===== src/rtl/blender_issue_arbiter_if.sv =====
// Request, core and response bundle for blender_issue_arbiter.
// master = requesters/core/response sink side, slave = the arbiter.
interface blender_issue_arbiter_if #(
    parameter int unsigned NUM_REQ = 4,
    parameter int unsigned ID_W    = 2,
    parameter int unsigned LATENCY = 6,
    parameter int unsigned DATA_W  = 32
);
    localparam int unsigned CNT_W = $clog2(LATENCY + 1);

    logic [NUM_REQ-1:0]        req_valid;
    logic [NUM_REQ-1:0]        req_ready;
    logic [4*NUM_REQ-1:0]      req_op;
    logic [DATA_W*NUM_REQ-1:0] req_op1;
    logic [DATA_W*NUM_REQ-1:0] req_op2;

    logic [3:0]                core_operation;
    logic [DATA_W-1:0]         core_op1;
    logic [DATA_W-1:0]         core_op2;
    logic                      core_clk_enable;
    logic [DATA_W-1:0]         core_result;

    logic                      rsp_valid;
    logic                      rsp_ready;
    logic [ID_W-1:0]           rsp_id;
    logic [DATA_W-1:0]         rsp_data;

    logic [CNT_W-1:0]          inflight_cnt;
    logic                      busy;

    modport master (
        output req_valid, req_op, req_op1, req_op2, core_result, rsp_ready,
        input  req_ready, core_operation, core_op1, core_op2, core_clk_enable,
        input  rsp_valid, rsp_id, rsp_data, inflight_cnt, busy
    );

    modport slave (
        input  req_valid, req_op, req_op1, req_op2, core_result, rsp_ready,
        output req_ready, core_operation, core_op1, core_op2, core_clk_enable,
        output rsp_valid, rsp_id, rsp_data, inflight_cnt, busy
    );
endinterface


===== src/rtl/blender_issue_arbiter.sv =====
// Round-robin issue of NUM_REQ requesters onto one shared blender core, with a latency-matched
// tag pipeline returning results to their owners. BLENDER_ARB_PRIO_EN gives requester 0 strict priority.
module blender_issue_arbiter #(
    parameter int unsigned NUM_REQ = 4,
    parameter int unsigned ID_W    = 2,
    parameter int unsigned LATENCY = 6,
    parameter int unsigned DATA_W  = 32
) (
    input logic                   clk,
    input logic                   reset,
    blender_issue_arbiter_if.slave bus
);

    localparam int unsigned CNT_W = $clog2(LATENCY + 1);

    logic [LATENCY-1:0]           tag_valid;
    logic [LATENCY-1:0][ID_W-1:0] tag_id;
    logic [ID_W-1:0]              rr_ptr;
    logic [CNT_W-1:0]             cnt_q;

    logic                         grant_any;
    logic [ID_W-1:0]              grant_id;
    logic                         head_stall;
    logic                         can_issue;
    logic                         issue;
    logic                         shift_en;
    logic                         retire;
    logic                         rr_update;
    logic [NUM_REQ-1:0]           ready_c;
    logic [3:0]                   op_c;
    logic [DATA_W-1:0]            op1_c;
    logic [DATA_W-1:0]            op2_c;

    // First valid requester at or after rr_ptr, wrapping to the lowest valid one.
    always_comb begin : grant_sel
        logic            hi_any;
        logic [ID_W-1:0] hi_id;
        logic            lo_any;
        logic [ID_W-1:0] lo_id;
        hi_any = 1'b0;
        hi_id  = '0;
        lo_any = 1'b0;
        lo_id  = '0;
        for (int unsigned i = 0; i < NUM_REQ; i++) begin
            if (!hi_any && bus.req_valid[i] && (ID_W'(i) >= rr_ptr)) begin
                hi_any = 1'b1;
                hi_id  = ID_W'(i);
            end
            if (!lo_any && bus.req_valid[i]) begin
                lo_any = 1'b1;
                lo_id  = ID_W'(i);
            end
        end
        grant_any = hi_any | lo_any;
        grant_id  = hi_any ? hi_id : lo_id;
`ifdef BLENDER_ARB_PRIO_EN
        if (bus.req_valid[0]) begin
            grant_any = 1'b1;
            grant_id  = '0;
        end
`endif
    end

`ifdef BLENDER_ARB_PRIO_EN
    assign rr_update = issue & ~bus.req_valid[0];
`else
    assign rr_update = issue;
`endif

    assign head_stall = tag_valid[LATENCY-1] & ~bus.rsp_ready;
    assign can_issue  = ~head_stall & ~reset;
    assign issue      = grant_any & can_issue;
    assign shift_en   = ~head_stall & ~reset & (issue | (cnt_q != '0));
    assign retire     = tag_valid[LATENCY-1] & bus.rsp_ready;

    // Route the granted requester's operation onto the core; zeros when nothing issues.
    always_comb begin : issue_mux
        ready_c = '0;
        op_c    = '0;
        op1_c   = '0;
        op2_c   = '0;
        for (int unsigned i = 0; i < NUM_REQ; i++) begin
            if (issue && (grant_id == ID_W'(i))) begin
                ready_c[i] = 1'b1;
                op_c       = bus.req_op[4*i +: 4];
                op1_c      = bus.req_op1[DATA_W*i +: DATA_W];
                op2_c      = bus.req_op2[DATA_W*i +: DATA_W];
            end
        end
    end

    // Tag pipeline advances only with the core clock so tags stay aligned with core data.
    always_ff @(posedge clk or posedge reset) begin
        if (reset) begin
            tag_valid <= '0;
            tag_id    <= '0;
            rr_ptr    <= '0;
            cnt_q     <= '0;
        end else begin
            if (shift_en) begin
                tag_valid <= {tag_valid[LATENCY-2:0], issue};
                tag_id    <= {tag_id[LATENCY-2:0], grant_id};
            end
            if (rr_update) begin
                rr_ptr <= (grant_id == ID_W'(NUM_REQ - 1)) ? '0 : grant_id + ID_W'(1);
            end
            case ({issue, retire})
                2'b10:   cnt_q <= cnt_q + CNT_W'(1);
                2'b01:   cnt_q <= cnt_q - CNT_W'(1);
                default: cnt_q <= cnt_q;
            endcase
        end
    end

    assign bus.req_ready       = ready_c;
    assign bus.core_operation  = op_c;
    assign bus.core_op1        = op1_c;
    assign bus.core_op2        = op2_c;
    assign bus.core_clk_enable = shift_en;
    assign bus.rsp_valid       = tag_valid[LATENCY-1];
    assign bus.rsp_id          = tag_id[LATENCY-1];
    assign bus.rsp_data        = bus.core_result;
    assign bus.inflight_cnt    = cnt_q;
    assign bus.busy            = (cnt_q != '0);

endmodule


===== src/flat_wrapper.sv =====
// flat-port wrapper written by rule: the top's interface ports become plain ports
module blender_issue_arbiter_flat 
#(
    parameter int unsigned NUM_REQ = 4,
    parameter int unsigned ID_W    = 2,
    parameter int unsigned LATENCY = 6,
    parameter int unsigned DATA_W  = 32
)
  (clk, reset, bus_req_valid, bus_req_op, bus_req_op1, bus_req_op2, bus_core_result, bus_rsp_ready, bus_req_ready, bus_core_operation, bus_core_op1, bus_core_op2, bus_core_clk_enable, bus_rsp_valid, bus_rsp_id, bus_rsp_data, bus_inflight_cnt, bus_busy);
  blender_issue_arbiter_if #(.NUM_REQ(NUM_REQ), .ID_W(ID_W), .LATENCY(LATENCY), .DATA_W(DATA_W)) bus_i ();
  input logic clk;
  input logic reset;
  input wire logic [$bits(bus_i.req_valid)-1:0] bus_req_valid;
  input wire logic [$bits(bus_i.req_op)-1:0] bus_req_op;
  input wire logic [$bits(bus_i.req_op1)-1:0] bus_req_op1;
  input wire logic [$bits(bus_i.req_op2)-1:0] bus_req_op2;
  input wire logic [$bits(bus_i.core_result)-1:0] bus_core_result;
  input wire logic [$bits(bus_i.rsp_ready)-1:0] bus_rsp_ready;
  output wire logic [$bits(bus_i.req_ready)-1:0] bus_req_ready;
  output wire logic [$bits(bus_i.core_operation)-1:0] bus_core_operation;
  output wire logic [$bits(bus_i.core_op1)-1:0] bus_core_op1;
  output wire logic [$bits(bus_i.core_op2)-1:0] bus_core_op2;
  output wire logic [$bits(bus_i.core_clk_enable)-1:0] bus_core_clk_enable;
  output wire logic [$bits(bus_i.rsp_valid)-1:0] bus_rsp_valid;
  output wire logic [$bits(bus_i.rsp_id)-1:0] bus_rsp_id;
  output wire logic [$bits(bus_i.rsp_data)-1:0] bus_rsp_data;
  output wire logic [$bits(bus_i.inflight_cnt)-1:0] bus_inflight_cnt;
  output wire logic [$bits(bus_i.busy)-1:0] bus_busy;
  assign bus_i.req_valid = bus_req_valid;
  assign bus_i.req_op = bus_req_op;
  assign bus_i.req_op1 = bus_req_op1;
  assign bus_i.req_op2 = bus_req_op2;
  assign bus_i.core_result = bus_core_result;
  assign bus_i.rsp_ready = bus_rsp_ready;
  assign bus_req_ready = bus_i.req_ready;
  assign bus_core_operation = bus_i.core_operation;
  assign bus_core_op1 = bus_i.core_op1;
  assign bus_core_op2 = bus_i.core_op2;
  assign bus_core_clk_enable = bus_i.core_clk_enable;
  assign bus_rsp_valid = bus_i.rsp_valid;
  assign bus_rsp_id = bus_i.rsp_id;
  assign bus_rsp_data = bus_i.rsp_data;
  assign bus_inflight_cnt = bus_i.inflight_cnt;
  assign bus_busy = bus_i.busy;
  blender_issue_arbiter #(.NUM_REQ(NUM_REQ), .ID_W(ID_W), .LATENCY(LATENCY), .DATA_W(DATA_W)) u_core (.clk(clk), .reset(reset), .bus(bus_i));
endmodule

===== config.mk =====
export PLATFORM = ihp-sg13g2
export DESIGN_NAME = blender_issue_arbiter_flat
export DESIGN_NICKNAME = d
export VERILOG_FILES = /design/src/rtl/blender_issue_arbiter_if.sv /design/src/rtl/blender_issue_arbiter.sv /design/src/flat_wrapper.sv
export SDC_FILE = /design/constraint.sdc
export NUM_CORES = 1
export LEC_CHECK = 0
export ABC_AREA = 1
export BUFFER_PORTS_ARGS = -buffer_cell sg13g2_buf_4
export CAP_MARGIN = 15
export CORE_UTILIZATION = 42
export DETAILED_ROUTE_END_ITERATION = 7
export PLACE_DENSITY = 0.89
export SYNTH_ARGS = -nofsm -noshare
export SYNTH_HDL_FRONTEND = slang
export SYNTH_SLANG_ARGS = --single-unit

===== constraint.sdc =====
create_clock -name clk -period 3.9 [get_ports clk]
set_clock_uncertainty 0.2 [all_clocks]
set_input_delay 0.39 -clock clk [delete_from_list [all_inputs] [get_ports clk]]
set_output_delay 0.39 -clock clk [all_outputs]
set_load 0.01 [all_outputs]

==> metrics, run 1 <==
Clock Path Buffers 2; Seq/Total Area, Yosys between 10% and 20%; Syn Area/Cell a little over 10 µm²; switching pwr around 700 µW; Worst VDD drop approximately 0.011 V; clock-pin slew on the worst setup and hold paths ~40 ps; worst-path fanout max 8; Clock power frac between 5 and 6%; measured slew at the worst slew-check pin 364 ps; post-CTS setup buffers 0; initial antenna violation count 0; final hold violation count 0; delay-heaviest family, CP buffers and inverters; # DRC 0; CP most frequent cell buf_1; vias in the first global route about 5.6k; Die Height roughly 160 µm; fin nets approximately 1.3k; reg2reg setup slack 2240 ps; Max Slew Vio Count 0; Critical Path Sink bus_core_op2[15]; overall routing resource usage 16.0%; reg2reg path depth 7; Hold Slack a little under 100 ps; switch share roughly 37%; Register Area 1130 µm²; critical path depth 15; status completed; Chip Width between 150 and 200 µm; Fmax achieved approximately 370 MHz; Critical Path Start bus_req_valid[0]; cells after synthesis ~620; max-fanout violation count 0; Netlist cell types 27; initial core utilization 42.8%; H-tree depth 2; Arrival @ worst endpoint 2130 ps; Starting DRT DRC Count 276; num rows 32; minimum clock period after layout roughly 2700 ps; TritonCTS Buffers 5; Post-Synthesis Net Count just over 900; Final ANT Viol Nets 0; Die ar. 24900 µm²; Yosys warnings 1; Pleak 339 nW; tap cell count 0; final antenna diode count 0; area of the mapped netlist approximately 6300 µm²; CP Capture Type primary output; Port Buffer Count roughly 360; pin count of the biggest net entering global routing 9; share of post-route cells with drive strength above 1 between 30% and 40%; CP startpoint kind input pin; CP Class in -> out; Syn-to-layout area delta 77.7%; Final Util 76.0%; fin crit share 69.7%; Hold Path Class reg -> reg; CTS tree done; gpl congestion around 0.77; fin worst setup slack ~1200 ps; Int Power about 1.2 mW; WP data required 3310 ps; setup TNS 0 ps; multi-input logic area about 4100 µm²; I/O pin count roughly 420; chain of cells forming the critical path buf_4 > inv_1 > nand2_1 > o21ai_1 > inv_2 > nand3_1 > buf_1 > inv_2 > nand2_2 > buf_1 > buf_1 > nor2b_1 > nor2_1 > nand2_1 > buf_4; number of clock sinks 23; Setup violations, final 0; Clock Latency Late Sink around 190 ps; critical path's slowest cell o21ai_1; Resized Gates After CTS 0; combinational power share between 60% and 70%; CTS root buf buf_4; HPWL Detailed 27.7 mm; gr ovfl total 0; Rel. slew slack a little under nine tenths; worst slack at placement 1220 ps; register bit total from synthesis 23; DR pass1 iterations 4; WP buf/inv 8; R2R Path Start u_core.tag_valid[5]; via count 5291; core area 14800 µm²; RSZ-0062 raised after global routing no; # fillers 712; sequential share of power between 20% and 30%; wire per inst between 30 and 40 µm; Avg Vias per Cell roughly 5.5; RR Endpoint u_core.tag_valid[2]; # hold bufs at CTS 0; first-pass GRT wire length 43.3 mm; Critical Path Max Stage Delay between 300 and 400 ps; max-cap violations 0; drt total wl 30.2 mm; power density of the placed cells approximately 170 nW/µm²
[flip-flops by register name (all words and copies together), names as in the netlist]
| name | cells |
|---|---|
| u_core.bus.inflight_cnt | 3 |
| u_core.bus.rsp_id | 2 |
| u_core.tag_id | 10 |
| u_core.rr_ptr | 2 |
| u_core.tag_valid | 6 |
[cells in the mapped netlist (all sizes together)]
| library cell | instances | area [µm²] |
|---|---|---|
| nand2 | 127 | 933 |
| nor2b | 115 | 1050 |
| nand3 | 88 | 798 |
| buf | 76 | 751 |
| inv | 57 | 321 |
| nor3 | 42 | 388 |
| a21oi | 36 | 332 |
| nor2 | 30 | 221 |
| dfrbpq | 23 | 1130 |
| mux2 | 15 | 272 |
| o21ai | 4 | 36.3 |
| nand2b | 3 | 27.2 |
| xnor2 | 2 | 29.0 |
| a21o | 1 | 12.7 |
| a22oi | 1 | 10.8 |
| nand4 | 1 | 10.9 |
| xor2 | 1 | 14.5 |
[power groups by stage]
stage                     registers, mW  logic (mW)  clock network (mW)
after floorplan                   0.521       0.627                   0
after global placement            0.529        1.21                   0
after detailed placement          0.534        1.25                   0
after CTS                         0.531        1.25              0.0980
after global routing              0.541        1.35               0.106
final                             0.531        1.25              0.0963
[tightest hold or removal path, stage by stage (launching register included)]
cell      delay, ps
dfrbpq_1        170
inv_1            40
a21oi_1          50
[per-stage QoR]
stage	instances	cell area, µm²	total power [mW]
final	965	11300	1.88
after global routing	965	11300	2.00
after CTS	965	11300	1.88
after detailed placement	959	11200	1.78
after global placement	959	11200	1.74
after floorplan	622	6330	1.15
[worst min-delay path by stage]
stage          cells after the start                   to  slack (ps)                 from
6_report                           2  u_core.tag_valid[1]         100  u_core.tag_valid[0]
5_1_grt                            2  u_core.tag_valid[1]         120  u_core.tag_valid[0]
4_1_cts                            2  u_core.tag_valid[1]         100  u_core.tag_valid[0]
3_5_place_dp                       2  u_core.tag_valid[1]          80  u_core.tag_valid[0]
3_3_place_gp                       2  u_core.tag_valid[5]          80  u_core.tag_valid[4]
2_1_floorplan                      2  u_core.tag_valid[5]          70  u_core.tag_valid[4]
[cells in the final DEF (no fill, tap or decap), drive strengths merged]
master  instances
inv            58
nand2b          3
o21ai           4
nand2         127
nand3          88
a21oi          36
a22oi           1
dfrbpq         23
nor2           30
mux2           15
xnor2           2
nand4           1
xor2            1
buf           418
a21o            1
nor3           42
nor2b         115
[layout make-up]
cell class / instances / area share [%]
timing repair buffer: 413 / 49.7
multi-input combinational: 466 / 36.7
sequential: 23 / 10.0
inverter: 57 / 2.85
clock buffer: 5 / 0.645
clock inverter: 1 / 0.0484
[metal layers]
| metal | GRT usage (%) | wire length (µm) | vias up |
|---|---|---|---|
| Metal1 | - | - | 2646 |
| Metal2 | 37.3 | 14700 | 2418 |
| Metal3 | 27.2 | 14300 | 223 |
| Metal4 | 0.607 | 1240 | 4 |
| Metal5 | 0 | 45 | - |
[cells by family (layout without fill, tap and decap cells)]
group	after synthesis	count (layout)	share of synthesized area [%]
AO/OA/AOI/OAI	42	42	6.19
AND/OR/NAND/NOR	406	406	54.1
XOR/XNOR	3	3	0.688
buffers and inverters	133	476	16.9
multiplexers	15	15	4.30
flip-flops	23	23	17.8
Power figures use the tool's default switching activity.
==> inputs of run 2 (changes only) <==
Settings changed: CORE_UTILIZATION 42 to 35, PLACE_DENSITY 0.89 to 0.79.
Clock period 3.9 ns to 2.3 ns, I/O delays scaled along.
==> metrics, run 2 (synthesized netlist as in run 1, its figures left out) <==
status completed (unchanged); gr ovfl total 0 (unchanged); first-pass GRT wire length 40.5 mm (was 43.3 mm); WP buf/inv 6 (was 8); final hold violation count 0 (unchanged); final antenna diode count 0 (unchanged); max-cap violations 0 (unchanged); worst slack at placement 171 ps (was 1220 ps); Final ANT Viol Nets 0 (unchanged); share of post-route cells with drive strength above 1 39.2% (was 38.8%); total power 3.21 mW (was 1.88 mW); Hold Path Depth 2 (unchanged); vias in the first global route 5351 (was 5557); fin nets 1292 (was 1277); Syn-to-layout area delta 80.1% (was 77.7%); WL Metal2 14.0 mm (was 14.7 mm); initial antenna violation count 0 (unchanged); clock-pin slew on the worst setup and hold paths 50 ps (was 40 ps); max-fanout violation count 0 (unchanged); Max Used Layer Metal4 (was Metal5); Chip Width 170 µm (was 158 µm); pin count of the biggest net entering global routing 9 (unchanged); tap cell count 0 (unchanged); Hold Path Class reg -> reg (unchanged); fin worst setup slack 184 ps (was 1180 ps); CP Class reg -> out (was in -> out); overall routing resource usage 13.1% (was 16.0%); Worst VDD drop 0.00470 V (was 0.0109 V); Final Util 64.4% (was 76.0%); HPWL Detailed 26.0 mm (was 27.7 mm); measured slew at the worst slew-check pin 222 ps (was 364 ps); commonest non-fill, non-tap cell in the layout buf_4 (unchanged); Die ar. 28700 µm² (was 24900 µm²); TritonCTS Buffers 5 (unchanged); critical path's slowest cell dfrbpq_1 (was o21ai_1); Max Slew Vio Count 0 (unchanged); Metal3 wire len 14.1 mm (was 14.3 mm); max reg flops 10 (unchanged); CTS root buf buf_4 (unchanged); num rows 35 (was 32); power density of the placed cells 281 nW/µm² (was 167 nW/µm²); fin crit share around 92%; # fillers 992 (was 712); drt total wl 28.7 mm (was 30.2 mm); Hold Slack 104 ps (was 96.4 ps); delay-heaviest family, CP buffers and inverters (unchanged); Clock Path Buffers 2 (unchanged); chain of cells forming the critical path nor2_1 > nand2_2 > nand4_1 > buf_2 > buf_1 > nand2_1 > nor2b_2 > buf_8 > buf_4 > buf_1 > nand2_1 > nand3_1 > buf_4 (was buf_4 > inv_1 > nand2_1 > o21ai_1 > inv_2 > nand3_1 > buf_1 > inv_2 > nand2_2 > buf_1 > buf_1 > nor2b_1 > nor2_1 > nand2_1 > buf_4); core area 17700 µm² (was 14800 µm²); DR WL Metal4 621 µm (was 1.24 mm); Largest Register u_core.tag_id (unchanged); wire per inst 29.3 µm (was 31.3 µm); gpl congestion 0.687 (was 0.769); WP data required 1870 ps (was 3310 ps); DR pass1 iterations 4 (unchanged); Arrival @ worst endpoint 1690 ps (was 2130 ps); CP startpoint kind flip-flop (was input pin); reg2reg path depth 10 (was 7); Avg Vias per Cell 5.18 (was 5.48); Rel. slew slack 91.1% (was 85.5%); Setup violations, final 0 (unchanged); I/O pin count 423 (unchanged); Fmax achieved approximately 470 MHz; Pleak 502 nW (was 339 nW); critical path depth 13 (was 15); Critical Path Max Stage Delay 220 ps (was 310 ps); minimum clock period after layout approximately 2100 ps; Port Buffer Count 358 (unchanged); Clock Latency Late Sink 190 ps (about the same); initial core utilization 35.7% (was 42.8%); Die Height 170 µm (was 158 µm); CTS tree done (unchanged); # DRC 0 (unchanged); H-tree depth 2 (unchanged); setup TNS 0 ps (unchanged); worst-path fanout max 8 (unchanged); RSZ-0062 raised after global routing no (unchanged); CP Capture Type primary output (unchanged); Starting DRT DRC Count 229 (was 276); commonest non-fill, non-tap cells in the layout buf_4 (365), nand2_1 (124), nor2b_1 (114), nand3_1 (88), buf_1 (60) (was buf_4 (363), nand2_1 (124), nor2b_1 (114), nand3_1 (88), buf_1 (55)); via count 5079 (was 5291); number of clock sinks 23 (unchanged)
==> run 2: worst paths after layout <==
kind | startpoint | endpoint | slack (ps)
min in group asynchronous | reset | u_core.bus.inflight_cnt[1] | 130
worst min register to register | u_core.tag_valid[4] | u_core.tag_valid[5] | 100
worst min-delay path | u_core.tag_valid[4] | u_core.tag_valid[5] | 100
max in group asynchronous | reset | u_core.rr_ptr[1] | 1300
worst max-delay path | u_core.rr_ptr[1] | bus_core_op1[3] | 180
worst max register to register | u_core.rr_ptr[1] | u_core.rr_ptr[1] | 820
==> run 2: layout make-up <==
cell class	instances	area, µm²	area share, %
Timing Repair Buffer	428	5750	50.4
Multi-Input combinational cell	466	4130	36.2
Sequential cell	23	1130	9.88
Inverter	57	321	2.82
Clock buffer	5	72.6	0.636
Clock inverter	1	5.44	0.0477
==> run 2: repair_timing <==
item	4_1_cts	5_1_grt
hold buffers	0	0
gates resized for setup	0	1
setup endpoints to repair	0	23
setup buffers	0	4
==> run 2: worst reg2reg max path: stages (launching register included) <==
cell	delay [ps]
dfrbpq_1	220
nor2_1	60
nand2_2	40
nand4_1	110
buf_2	110
nand2_2	40
nand2_1	100
nor2_2	130
buf_2	180
buf_1	140
a21oi_1	50
==> run 2: metrics by stage <==
stage | instances | area (µm²)
after floorplan | 622 | 6330
after global placement | 969 | 11300
after detailed placement | 970 | 11300
after CTS | 976 | 11400
after global routing | 980 | 11400
final | 980 | 11400
==> run 2: metal layers <==
metal	GRT usage (%)	up-vias
Metal1	-	2672
Metal2	29.8	2320
Metal3	23.0	87
Metal4	0.207	0
Metal5	0	-
==> run 2: power breakdown <==
group	total (mW)	internal, mW	switching, mW
Clock	0.170	0.0815	0.0878
Sequential	0.898	0.814	0.0833
Combinational	2.14	1.15	0.996
==> inputs of run 3 (changes only) <==
Settings changed: BUFFER_PORTS_ARGS -buffer_cell sg13g2_buf_4 to default, CORE_AREA from default to 18 18 128 131, CORE_UTILIZATION 35 to default, DIE_AREA from default to 0 0 146 149, DONT_BUFFER_PORTS from default to 1, PLACE_DENSITY 0.79 to 0.71.
==> metrics, run 3 (synthesized netlist as in run 1, its figures left out) <==
status completed (unchanged); initial core utilization 52.8% (was 35.7%); via count 3969 (was 5079); Critical Path Sink bus_core_op1[22] (was bus_core_op1[3]); Worst VDD drop 0.00767 V (was 0.00470 V); share of post-route cells with drive strength above 1 5.48% (was 39.2%); Die Height 149 µm (was 170 µm); Rel. slew slack 88.0% (was 91.1%); Syn-to-layout area delta -1.43% (was 80.1%); pin count of the biggest net entering global routing 9 (unchanged); Hold Path Class in -> async (was reg -> reg); initial antenna violation count 0 (unchanged); CP Class reg -> out (unchanged); total power 2.41 mW (was 3.21 mW); TritonCTS Buffers 5 (unchanged); DR pass1 iterations 4 (unchanged); Fmax achieved 461 MHz (was 472 MHz); Critical Path Start u_core.rr_ptr[1] (unchanged); Arrival @ worst endpoint 1740 ps (was 1690 ps); Die ar. 21800 µm² (was 28700 µm²); Chip Width 146 µm (was 170 µm); RR Endpoint u_core.tag_id[3] (was u_core.rr_ptr[1]); fin crit share 94.3% (was 92.0%); H-tree depth 2 (unchanged); num rows 29 (was 35); commonest non-fill, non-tap cell in the layout nand2_1 (was buf_4); reg2reg setup slack 670 ps (was 820 ps); Avg Vias per Cell 6.39 (was 5.18); worst-path fanout max 8 (unchanged); max reg flops 10 (unchanged); commonest non-fill, non-tap cells in the layout nand2_1 (123), nor2b_1 (114), nand3_1 (88), inv_1 (54), buf_1 (52) (was buf_4 (365), nand2_1 (124), nor2b_1 (114), nand3_1 (88), buf_1 (60)); Pleak 384 nW (was 502 nW); minimum clock period after layout 2170 ps (was 2120 ps); power density of the placed cells 386 nW/µm² (was 281 nW/µm²); WP data required 1870 ps (about the same); Clock Path Buffers 2 (unchanged); Setup violations, final 0 (unchanged); Largest Register u_core.tag_id (unchanged); HPWL Detailed 20.3 mm (was 26.0 mm); number of clock sinks 23 (unchanged); I/O pin count 423 (unchanged); wire per inst 35.9 µm (was 29.3 µm); Clock Latency Late Sink 190 ps (about the same); final antenna diode count 0 (unchanged); vias in the first global route 3789 (was 5351); Starting DRT DRC Count 228 (was 229); CTS root buf buf_4 (unchanged); Final ANT Viol Nets 0 (unchanged); gpl congestion 0.796 (was 0.687); reg2reg path depth 7 (was 10); overall routing resource usage 13.1% (about the same); measured slew at the worst slew-check pin 301 ps (was 222 ps); Port Buffer Count 0 (was 358); # hold bufs at CTS 0 (unchanged); final hold violation count 0 (unchanged); R2R Path Start u_core.tag_valid[5] (was u_core.rr_ptr[1]); max-cap violations 0 (unchanged); drt total wl 22.3 mm (was 28.7 mm); CTS tree done (unchanged); post-route insts no fill 621 (was 980); gr ovfl total 0 (unchanged); fin nets 933 (was 1292); Placed Cells 609 (was 970); first-pass GRT wire length 30.8 mm (was 40.5 mm); core area 12000 µm² (was 17700 µm²); # DRC 0 (unchanged); tap cell count 0 (unchanged); max-fanout violation count 0 (unchanged); clock-pin slew on the worst setup and hold paths 50 ps (about the same); Max Slew Vio Count 0 (unchanged); # fillers 758 (was 992); CP Capture Type primary output (unchanged); CP startpoint kind flip-flop (unchanged)
==> run 3: metrics by stage <==
step	TNS [ps]	setup WS, ps	utilization (%)	hold WS (ps)	instance area [µm²]
after global routing	-11.8	-11.8	52.0	55.7	6240
after global placement	0	335	50.9	85.7	6100
after CTS	0	0.170	51.5	51.1	6180
after detailed placement	0	221	50.9	103	6100
after floorplan	0	772	-	67.6	6330
final	0	132	52.0	57.3	6240
==> run 3: how the worst min path moves through the flow <==
stage,to,cells past startpoint
floorplan,u_core.tag_valid[5],2
global placement,u_core.tag_valid[5],2
detailed placement,u_core.tag_valid[5],2
CTS,u_core.bus.inflight_cnt[0],1
global route,u_core.bus.inflight_cnt[0],1
finish,u_core.bus.inflight_cnt[0],1
==> run 3: cell type report <==
class | instances | area [µm²] | share of cell area [%]
Timing Repair Buffer | 69 | 579 | 9.27
Inverter | 57 | 321 | 5.15
Multi-Input combinational cell | 466 | 4140 | 66.3
Sequential cell | 23 | 1130 | 18.1
Clock buffer | 5 | 72.6 | 1.16
Clock inverter | 1 | 5.44 | 0.0872
==> run 3: per-layer routing <==
| layer | vias to the layer above | wire length [µm] | track usage (%) | part of all wire [%] |
|---|---|---|---|---|
| Metal4 | 10 | 990 | 0.679 | 4.4 |
| Metal5 | - | 72 | 0.0814 | 0.32 |
| Metal3 | 162 | 9580 | 20.1 | 43 |
| Metal2 | 1844 | 11700 | 33.4 | 52 |
| Metal1 | 1953 | - | - | - |
==> run 3: worst max-delay path, stage by stage (launching register included) <==
cell and delay [ps]:
dfrbpq_1 210, nor2_1 80, nand2_2 70, nand4_1 70
buf_4 110, buf_1 100, nand3_1 170, inv_2 70
nand2_2 90, buf_1 150, buf_1 160, nor2b_1 110
nor2_1 60, nand2_1 90
==> run 3: timing repair <==
item                       4_1_cts  5_1_grt
setup endpoints to repair        0       60
setup buffers                    0        6
gates resized for setup          0        2
==> run 3: power by group <==
group	total (mW)	internal (mW)	switching, mW
clock	0.163	0.0813	0.0816
combinational	1.33	0.496	0.836
sequential	0.914	0.815	0.0989
